$ cat src/rtl/stream_led_multi_if.sv
// Control and LED-bank signals of the multi-pattern running-light engine.
// The master drives mode/speed/pause; the engine (slave) drives the LED bank and strobes.
interface stream_led_multi_if #(
    parameter int N_LED = 8
);
    logic [1:0]       mode;
    logic [1:0]       speed;
    logic             pause;
    logic [N_LED-1:0] led_io;
    logic             tick;
    logic             wrap;

    modport master (
        output mode, speed, pause,
        input  led_io, tick, wrap
    );

    modport slave (
        input  mode, speed, pause,
        output led_io, tick, wrap
    );
endinterface

$ cat src/rtl/stream_led_multi.sv
// Multi-pattern running-light engine: tick divider with speed select and pause,
// four patterns (LEFT, RIGHT, BOUNCE, FILL) whose switches take effect on a tick.
module stream_led_multi #(
    parameter int N_LED   = 8,
    parameter int DIV_CNT = 5_000_000
) (
    input  logic               clk,
    input  logic               reset,
    stream_led_multi_if.slave  bus
);
    localparam int CW  = $clog2(DIV_CNT * 8);
    localparam int CW1 = CW + 1;
    localparam logic [CW:0]      BASE       = CW1'(DIV_CNT);
    localparam logic [N_LED-1:0] INIT_LOW   = N_LED'(1);
    localparam logic [N_LED-1:0] INIT_HIGH  = N_LED'(1) << (N_LED - 1);
    localparam logic [N_LED-1:0] ALL_ONES   = '1;

    typedef enum logic [1:0] {
        LEFT   = 2'd0,
        RIGHT  = 2'd1,
        BOUNCE = 2'd2,
        FILL   = 2'd3
    } mode_e;

    typedef enum logic {
        UP   = 1'b0,
        DOWN = 1'b1
    } dir_e;

    logic [CW-1:0]    cnt;
    logic [CW:0]      limit;
    logic             at_limit;
    mode_e            act_mode;
    mode_e            req_mode;
    dir_e             dir;
    dir_e             nxt_dir;
    logic [N_LED-1:0] led;
    logic [N_LED-1:0] nxt_led;
    logic             nxt_wrap;
    logic             tick_q;
    logic             wrap_q;

    function automatic logic [N_LED-1:0] init_of(mode_e m);
        case (m)
            LEFT, BOUNCE: return INIT_LOW;
            RIGHT:        return INIT_HIGH;
            default:      return '0;
        endcase
    endfunction

    assign req_mode = mode_e'(bus.mode);

    // The compare uses >= so that lowering speed mid-count fires at once
    // instead of wrapping the counter all the way around.
    assign limit    = (BASE << bus.speed) - CW1'(1);
    assign at_limit = ({1'b0, cnt} >= limit);

    // NOTE: every output of an always_comb gets a default first; a branch that
    // forgets one would otherwise infer a latch.
    always_comb begin
        nxt_led  = led;
        nxt_dir  = dir;
        nxt_wrap = 1'b0;
        case (act_mode)
            LEFT: begin
                nxt_led  = {led[N_LED-2:0], led[N_LED-1]};
                nxt_wrap = (nxt_led == INIT_LOW);
            end
            RIGHT: begin
                nxt_led  = {led[0], led[N_LED-1:1]};
                nxt_wrap = (nxt_led == INIT_HIGH);
            end
            BOUNCE: begin
                if (dir == UP) begin
                    nxt_led = led << 1;
                    if (nxt_led[N_LED-1]) nxt_dir = DOWN;
                end else begin
                    nxt_led = led >> 1;
                    if (nxt_led[0]) nxt_dir = UP;
                end
                nxt_wrap = (nxt_led == INIT_LOW);
            end
            default: begin
                nxt_led  = (led == ALL_ONES) ? '0 : {led[N_LED-2:0], 1'b1};
                nxt_wrap = (nxt_led == '0);
            end
        endcase
    end

    // NOTE: state registers use non-blocking assignments and the asynchronous
    // reset, so every register here sees the same pre-edge values.
    always_ff @(posedge clk or negedge reset) begin
        if (!reset) begin
            cnt      <= '0;
            act_mode <= LEFT;
            dir      <= UP;
            led      <= INIT_LOW;
            tick_q   <= 1'b0;
            wrap_q   <= 1'b0;
        end else if (bus.pause) begin
            tick_q <= 1'b0;
            wrap_q <= 1'b0;
        end else if (at_limit) begin
            cnt    <= '0;
            tick_q <= 1'b1;
            if (req_mode != act_mode) begin
                // A switch loads the new pattern's start and does not count as a wrap.
                act_mode <= req_mode;
                led      <= init_of(req_mode);
                dir      <= UP;
                wrap_q   <= 1'b0;
            end else begin
                led    <= nxt_led;
                dir    <= nxt_dir;
                wrap_q <= nxt_wrap;
            end
        end else begin
            cnt    <= cnt + 1'b1;
            tick_q <= 1'b0;
            wrap_q <= 1'b0;
        end
    end

    assign bus.led_io = led;
    assign bus.tick   = tick_q;
    assign bus.wrap   = wrap_q;
endmodule
$ cat src/flat_wrapper.sv
// flat-port wrapper written by rule: the top's interface ports become plain ports
module stream_led_multi_flat 
#(
    parameter int N_LED   = 8,
    parameter int DIV_CNT = 5_000_000
)
  (clk, reset, bus_mode, bus_speed, bus_pause, bus_led_io, bus_tick, bus_wrap);
  stream_led_multi_if #(.N_LED(N_LED)) bus_i ();
  input  logic clk;
  input  logic reset;
  input wire logic [$bits(bus_i.mode)-1:0] bus_mode;
  input wire logic [$bits(bus_i.speed)-1:0] bus_speed;
  input wire logic [$bits(bus_i.pause)-1:0] bus_pause;
  output wire logic [$bits(bus_i.led_io)-1:0] bus_led_io;
  output wire logic [$bits(bus_i.tick)-1:0] bus_tick;
  output wire logic [$bits(bus_i.wrap)-1:0] bus_wrap;
  assign bus_i.mode = bus_mode;
  assign bus_i.speed = bus_speed;
  assign bus_i.pause = bus_pause;
  assign bus_led_io = bus_i.led_io;
  assign bus_tick = bus_i.tick;
  assign bus_wrap = bus_i.wrap;
  stream_led_multi #(.N_LED(N_LED), .DIV_CNT(DIV_CNT)) u_core (.clk(clk), .reset(reset), .bus(bus_i));
endmodule
$ cat config.mk
export PLATFORM = asap7
export DESIGN_NAME = stream_led_multi_flat
export DESIGN_NICKNAME = d
export VERILOG_FILES = /design/src/rtl/stream_led_multi_if.sv /design/src/rtl/stream_led_multi.sv /design/src/flat_wrapper.sv
export SDC_FILE = /design/constraint.sdc
export NUM_CORES = 1
export LEC_CHECK = 0
export ABC_CLOCK_PERIOD_IN_PS = 530
export BUFFER_PORTS_ARGS = -buffer_cell BUFx2_ASAP7_75t_R
export CAP_MARGIN = 40
export CORE_MARGIN = 1
export CORE_UTILIZATION = 62
export CORNER = TC
export DETAILED_ROUTE_END_ITERATION = 10
export PLACE_DENSITY = 0.82
export SYNTH_ARGS = -nofsm -noshare
export SYNTH_HDL_FRONTEND = slang
export SYNTH_SLANG_ARGS = --single-unit
$ cat constraint.sdc
# times in ps, capacitances in fF
create_clock -name clk -period 530 [get_ports clk]
set_clock_uncertainty 10 [all_clocks]
set_input_delay 53 -clock clk [delete_from_list [all_inputs] [get_ports clk]]
set_output_delay 53 -clock clk [all_outputs]
set_load 5 [all_outputs]
# Word level (Yosys, flattened, before mapping)
# Cells that the tools add are included.
[word_totals] in_bits=7 reg_bits=39 wordCells=46
[op_classes] n_shift=1 n_eq_ne=9 mux=18 n_lt_le_gt_ge=1 n_reduce_logical=8 bitwise_logic=1 addsub=2
[ops] operator="8-bit two-way mux" count=4
[ops] operator="26-bit by 27-bit greater-or-equal comparator with 1-bit output" count=1
[ops] operator="23-bit by 2-bit left shift with 27-bit output (first input constant)" count=1
[ops] operator="27-bit by 1-bit subtractor with 27-bit output (second input constant)" count=1
[ops] operator="26-bit by 1-bit adder with 26-bit output (second input constant)" count=1
[ops] operator="26-bit two-way mux" count=1
[ops] operator="8-bit case mux with 3 select lines" count=1
[ops] operator="8-bit by 1-bit == test with 1-bit output (second input constant)" count=2
[ops] operator="8-bit == test (second input constant)" count=2
[ops] operator="8-bit case mux with 2 select lines" count=1
[ops] operator="1-bit two-way mux" count=10
[ops] operator="8-bit logical NOT" count=1
[ops] operator="3-bit AND reduction" count=2
[ops] operator="2-bit by 1-bit == test with 1-bit output (second input constant)" count=2
[ops] operator="2-bit == test (second input constant)" count=2
[ops] operator="2-bit logical NOT" count=2
[ops] operator="1-bit case mux with 3 select lines" count=1
[ops] operator="2-bit != test" count=1
[ops] operator="2-bit AND reduction" count=1
[ops] operator="2-bit nonzero test" count=1
[ops] operator="2-bit OR reduction" count=1
[ops] operator="1-bit NOT" count=1

# Depth between registers and ports, before layout
# Gate-level depths: netlist (run 1).
[depth] ltp_word=7 mapped_depth=10

# Least setup slack after synthesis (run 1)
# No wires, ideal clock.
[synth_timing] kind="register -> register" from="register u_core.cnt[16]" to="register u_core.cnt[24]" period_less_slack_ps=405.4 n_path_buf=0 setup_slack_ps=124.6 arrival_ps=376.9 stages_incl_launch_ff=8 required_ps=501.5 setup_time_ps=18.5 cell_sequence="DFFASRHQNx1 > OR5x1 > OR4x1 > OR4x2 > OR4x2 > OR3x1 > XOR2x2 > AND2x4"
[synth_between] elab_chain_len=2 word_cells_on_any_way=3 cone_classes="1 x add/sub; 1 x order compare; 1 x mux"
[synth_lines] element="start, declared" line="stream_led_multi.sv:30" rtl="logic [CW-1:0] cnt;"
[synth_lines] element="start signal, assigned" line="stream_led_multi.sv:118" rtl="cnt <= cnt + 1'b1;"
[synth_lines] element="26-bit by 1-bit adder with 26-bit output or 26-bit by 27-bit greater-or-equal comparator with 1-bit output (tied branches)" line="stream_led_multi.sv:118, stream_led_multi.sv:56"
[synth_lines] element="26-bit two-way mux (*)" line="stream_led_multi.sv:103" rtl="end else if (at_limit) begin"
# Every way passes the cells marked *; elsewhere a longest branch is shown, timed or not.
# A chain may end at the register's enable or synchronous reset.

# Final worst setup path (run 1)
[layout_timing] from="register u_core.cnt[14]" to="register u_core.cnt[24]"
# The elaborated chain is that of the path after synthesis.

==> reports/results.txt, run 1 <==
Outcome: completed
Cell area after synthesis: 42.0 um2
Vias per inst: 7.44
Clock buffer depth: 2
Commonest cells post-synth: 39 x DFFASRHQNx1, 35 x INVx1, 28 x AO21x1, 24 x AND3x1, 17 x NAND2x1
Reg2Reg Depth: 7
Max_cap viols: 0
Fin. Hold Viols: 0
Clk sinks: 39
Die Wd: 10.2 um
Die footprint: 105 um2
Worst hold slack: 14.9 ps
Hold Path Class: primary input to async pin
TritonCTS Buffers: 5
Leakage: 0.0322 uW
Slowest stage cell, crit path: DFFASRHQNx1
Largest area contributor in the netlist: DFFASRHQNx1
WL per Instance: 1.79 um
CP max stage delay: 96 ps
Setup TNS: 0 ps
Die H: 10.2 um
RSZ-0062 raised after global routing: no
Critical path, cell by cell: OR5x1 > OR4x1 > OR4x2 > OR4x2 > OR3x1 > XOR2x2 > AND2x4
Most common cell in the netlist: DFFASRHQNx1
Residual DRC count: 0
Vias in the first global route: 2771
Slew @ Worst Pin: 171 ps
Startpoint Class: flip-flop
Top cell type's share of synthesized area: 0.352
Drt initial violations: 82
Required @ worst endpoint: 562 ps
GRT Util Overall: 0.0948
Reg2Reg Setup Slack: 92 ps
Tmin final: 438 ps
Crit. path cell count: 7
Crit path launch: u_core.cnt[14]$_DFFE_PN0N_
Top Family by Delay on Critical Path: simple AND/OR/NAND/NOR gates
CTS tree: built
Worst rel slew slack: 0.465
Setup crit end: u_core.cnt[24]$_DFFE_PN0N_
Yosys cell types: 39
Yosys warning count: 1
Clock-pin transition on the worst setup and hold timing paths: 38 ps
Endpoint class of the critical path: flip-flop
Layout cell share with drive strength beyond 1: 0.227
Seq/Total Area, Yosys: 0.352
Wirelength, routed: 754 um
Final setup vio count: 0
Syn Area/Cell: 0.131 um2
Initial Util: 0.636
Diode count: 0
Synth Flop Type: DFFASRHQNx1
Resized Gates After CTS: 0
Post-CTS setup buffer count: 0
Worst-path maximum fanout: 9
Max rail drop VDD: 2.21 mV
WS Path Type: flip-flop to flip-flop
Largest net degree at the start of global routing: 40
R2r startpoint: u_core.cnt[14]$_DFFE_PN0N_
Via Count: 3134
Area delta synth->final: 9.13%
First-pass GRT wire length: 1260 um
Final GP Congestion: 0.540
Register bit count reported by yosys: 39
Later-pin clock latency in the skew report: 55 ps
Fmax: 2280 MHz
Port buffer count: 16
Crit path buffers/inverters: 0
Core outline area: 66.0 um2
Fin crit share: 0.827
Top cell by count, worst path: OR4x2
Final net count: 367
ANT nets after route: 0
Top cells by area, synth: DFFASRHQNx1 35%, AO21x1 5.8%, AND3x1 5.0%
CP arrival: 470 ps
Drt pass-1 iters: 4
Max-slew violation count: 0
Root buffer cell: BUFx2
Std-Cell Rows: 30
Power density over the cells: 6270 nW/um2
Async SR Flop Fraction: 1.00
Hold_buf cts: 0
IO Pins: 17
Max H-tree Level: 2
Grt total ovfl: 0
R2r endpoint: u_core.cnt[24]$_DFFE_PN0N_
Hpwl dp: 535 um
Synth Instances: 320
cell families (layout without fill, tap and decap cells):
group	after synthesis	after routing	share of synthesized area
AO/OA/AOI/OAI	90	90	0.249
XOR/XNOR	11	11	0.0420
adder cells (fa/ha/maj)	2	2	0.00625
buffers and inverters	57	60	0.0795
flip-flops	39	39	0.352
other	1	39	0.00104
AND/OR/NAND/NOR	120	120	0.270
power by group:
group          internal (uW)  switching, uW
Sequential              80.2           25.3
Combinational           55.1           64.3
Clock                   33.2           29.1
Total                    169            119
through the flow:
step / std cells / setup slack (ps) / area, um2 / utilization / total power (uW)
after global placement: 413 / 97.5 / 44.8 / 0.679 / 225
after detailed placement: 413 / 97.0 / 44.8 / 0.679 / 226
after global routing: 421 / 84.1 / 45.8 / 0.694 / 298
after floorplan: 358 / 125 / 43.7 / - / 212
after CTS: 421 / 94.1 / 45.8 / 0.694 / 287
final: 421 / 91.6 / 45.8 / 0.694 / 287
state kept, by name, indices dropped and copies added (netlist names):
signal             count
u_core.bus.wrap        1
u_core.bus.tick        1
u_core.dir             1
u_core.bus.led_io      8
u_core.cnt            26
u_core.act_mode        2
per-layer routing:
| layer | wire length [um] | global-route usage |
|---|---|---|
| M2 | 278 | 0.229 |
| M3 | 377 | 0.185 |
| M4 | 82 | 0.0280 |
| M5 | 16 | 0.0204 |
| M6 | 0 | 0 |
| M7 | 0 | 0 |
worst min path at each step:
stage                               from                          endpoint  slack, ps  cells past startpoint
2_1_floorplan                      reset  u_core.bus.led_io[0]$_DFFE_PN1P_         16                      0
3_3_place_gp   u_core.cnt[2]$_DFFE_PN0N_         u_core.cnt[2]$_DFFE_PN0N_         55                      1
3_5_place_dp   u_core.cnt[2]$_DFFE_PN0N_         u_core.cnt[2]$_DFFE_PN0N_         57                      1
4_1_cts                            reset    u_core.act_mode[1]$_DFFE_PN0P_         16                      1
5_1_grt                            reset    u_core.act_mode[1]$_DFFE_PN0P_         18                      1
6_report                           reset    u_core.act_mode[1]$_DFFE_PN0P_         15                      1
placed cells by master, fill, tap and decap left out, types with 10 or more instances in the layout:
cell type,netlist,layout
AND2x2,16,16
AND3x1,24,24
AO21x1,28,28
AO32x1,12,12
BUFx2,14,21
DFFASRHQNx1,39,39
INVx1,35,35
NAND2x1,17,17
NOR2x1,10,10
OAI21x1,12,12
OR3x1,16,16
TIEHIx1,1,39
final cells by class:
cell class / instances / area (um2)
tie: 39 / 1.71
multi-input combinational: 223 / 23.8
timing repair buffer: 17 / 1.25
inverter: 35 / 1.53
clock buffer: 8 / 0.977
fill: 366 / 20.2
sequential: 39 / 14.8
tap: 60 / 1.75
Note: power is estimated with default switching activity, not from simulation.
==> run 2: changes to the inputs <==
--- a/config.mk
+++ b/config.mk
@@ -5,14 +5,14 @@
 export SDC_FILE = /design/constraint.sdc
 export NUM_CORES = 1
 export LEC_CHECK = 0
-export ABC_CLOCK_PERIOD_IN_PS = 530
+export ABC_CLOCK_PERIOD_IN_PS = 355
 export BUFFER_PORTS_ARGS = -buffer_cell BUFx2_ASAP7_75t_R
 export CAP_MARGIN = 40
 export CORE_MARGIN = 1
-export CORE_UTILIZATION = 62
+export CORE_UTILIZATION = 56
 export CORNER = TC
 export DETAILED_ROUTE_END_ITERATION = 10
-export PLACE_DENSITY = 0.82
+export PLACE_DENSITY = 0.78
 export SYNTH_ARGS = -nofsm -noshare
 export SYNTH_HDL_FRONTEND = slang
 export SYNTH_SLANG_ARGS = --single-unit
==> constraint.sdc (replaced) <==
# times in ps, capacitances in fF
create_clock -name clk -period 355 [get_ports clk]
set_clock_uncertainty 10 [all_clocks]
set_input_delay 35.5 -clock clk [delete_from_list [all_inputs] [get_ports clk]]
set_output_delay 35.5 -clock clk [all_outputs]
set_load 5 [all_outputs]
==> reports/results.txt, run 2 (same netlist as run 1, synthesis figures left out) <==
Outcome: complete, but fails checks
Failing checks: setup timing
Vias per inst: 7.02
Worst setup margin: -21.4 ps
Crit path buffers/inverters: 0
Die Wd: 10.7 um
ANT nets after route: 0
Top cell by count, worst path: OR4x2
Max rail drop VDD: 2.36 mV
Fin cells: 484
Power density over the cells: 8820 nW/um2
Setup TNS: -130 ps
Internal: 270 uW
Startpoint Class: flip-flop
Combinational power share: 0.518
Wirelength, routed: 821 um
Post-DP Area: 49.1 um2
Fin. Hold Viols: 0
Clock-pin transition on the worst setup and hold timing paths: 35 ps
Residual DRC count: 0
Die footprint: 114 um2
Hold Crit Start: bus_mode[0]
Drt initial violations: 104
Final Cell Area: 51.3 um2
Filler cell count: 413
Slowest stage cell, crit path: DFFASRHQNx1
Seq pwr share: 0.313
CP arrival: 404 ps
Final net count: 428
Die H: 10.7 um
Max_cap viols: 0
CTS tree: built
Largest net degree at the start of global routing: 23
Final setup vio count: 14
Area delta synth->final: 22.3%
Hpwl dp: 619 um
GRT Util Overall: 0.0913
Layout cell share with drive strength beyond 1: 0.351
Hold Path Sink: u_core.bus.led_io[0]$_DFFE_PN1P_
Diode count: 0
Cells after DPL: 460
IO Pins: 17
Drt pass-1 iters: 4
RSZ-0062 raised after global routing: yes
Std-Cell Rows: 31
Worst-path maximum fanout: 3
CP max stage delay: 68 ps
Top Family by Delay on Critical Path: simple AND/OR/NAND/NOR gates
Fmax: 2660 MHz
Worst rel slew slack: 0.712
Core outline area: 71.9 um2
Via Count: 3397
Root buffer cell: BUFx2
WS Path Type: flip-flop to flip-flop
Leakage: 0.0424 uW
Most common library cell in the layout ignoring fill and taps: BUFx3
Sw Share: 0.404
Port buffer count: 16
Reg2Reg Depth: 7
R2r endpoint: u_core.cnt[24]$_DFFE_PN0N_
Later-pin clock latency in the skew report: 53 ps
TritonCTS Buffers: 5
Largest Register: u_core.cnt
Max H-tree Level: 2
Final GP Congestion: 0.560
Max-slew violation count: 0
Endpoint class of the critical path: flip-flop
R2r startpoint: u_core.cnt[9]$_DFFE_PN0N_
Tmin final: 376 ps
Clk sinks: 39
First-pass GRT wire length: 1360 um
Pre-CTS WS: -20.2 ps
WL per Instance: 1.70 um
Max reg flops: 26
Vias in the first global route: 3030
Worst hold slack: 5.65 ps
Hold Path Class: primary input to flip-flop
Reg2Reg Setup Slack: -21 ps
Grt total ovfl: 0
Hold path depth: 3
Most frequent cells in the layout: 53 x BUFx3, 39 x DFFASRHQNx1, 39 x TIEHIx1
Clock buffer depth: 2
Psw: 183 uW
Slew @ Worst Pin: 92.2 ps
Required @ worst endpoint: 382 ps
Clock power share: 0.170
Critical path, cell by cell: OR4x2 > OR4x1 > OR4x2 > OR4x2 > OR3x1 > XOR2x2 > AND2x4
Initial Util: 0.584
Fin crit share: 1.06
-- run 2: cell count changes in the layout (fill, tap and decap cells not counted), sizes merged --
cell | previous run | this run
BUF | 25 | 86
-- run 2: per-layer routing --
metal,routed length (um),global-route usage,part of all wire
M5,22,0.0191,0.027
M6,0,0,0
M2,307,0.221,0.37
M4,77,0.0202,0.094
M7,0,0,0
M3,414,0.184,0.50
-- run 2: worst max path at each step --
stage	start	endpoint	slack (ps)	depth (start not counted)
6_report	u_core.cnt[9]$_DFFE_PN0N_	u_core.cnt[24]$_DFFE_PN0N_	-21	7
5_1_grt	u_core.cnt[15]$_DFFE_PN0N_	u_core.cnt[24]$_DFFE_PN0N_	-28	7
4_1_cts	u_core.cnt[8]$_DFFE_PN0N_	u_core.cnt[24]$_DFFE_PN0N_	-20	7
3_5_place_dp	u_core.cnt[15]$_DFFE_PN0N_	u_core.cnt[24]$_DFFE_PN0N_	-20	7
3_3_place_gp	u_core.cnt[14]$_DFFE_PN0N_	u_core.cnt[24]$_DFFE_PN0N_	-14	7
2_1_floorplan	u_core.cnt[14]$_DFFE_PN0N_	u_core.cnt[24]$_DFFE_PN0N_	-44	8
-- run 2: timing repair --
item	CTS	global route
hold buffers	4	0
pin swaps	5	14
setup buffers	5	6
hold endpoints to repair	23	0
resized for setup	0	6
cloned	0	1
endpoints found under the setup margin	11	14
-- run 2: power by group through the flow --
stage	registers (uW)	clock network (uW)	logic [uW]
3_3_place_gp	144	0	219
4_1_cts	141	77.3	225
5_1_grt	143	81.5	244
6_report	141	76.8	234
3_5_place_dp	144	0	222
2_1_floorplan	147	0	170
-- run 2: layout make-up --
class | count | area (um2) | area share
Multi-Input combinational cell | 223 | 23.9 | 0.465
Timing Repair Buffer | 78 | 6.82 | 0.133
Sequential cell | 39 | 14.8 | 0.288
Tap cell | 62 | 1.81 | 0.0352
Inverter | 35 | 1.53 | 0.0298
Clock buffer | 8 | 0.787 | 0.0153
Tie cell | 39 | 1.71 | 0.0332
-- run 2: per-stage QoR --
| step | total power, uW | utilization |
|---|---|---|
| after floorplan | 317 | - |
| after global placement | 363 | 0.683 |
| after detailed placement | 366 | 0.683 |
| after CTS | 443 | 0.704 |
| after global routing | 469 | 0.714 |
| final | 453 | 0.714 |
-- run 2: worst min-delay path, stage by stage --
cell	delay (ps)
BUFx2	19
AOI211x1	16
AO22x2	19
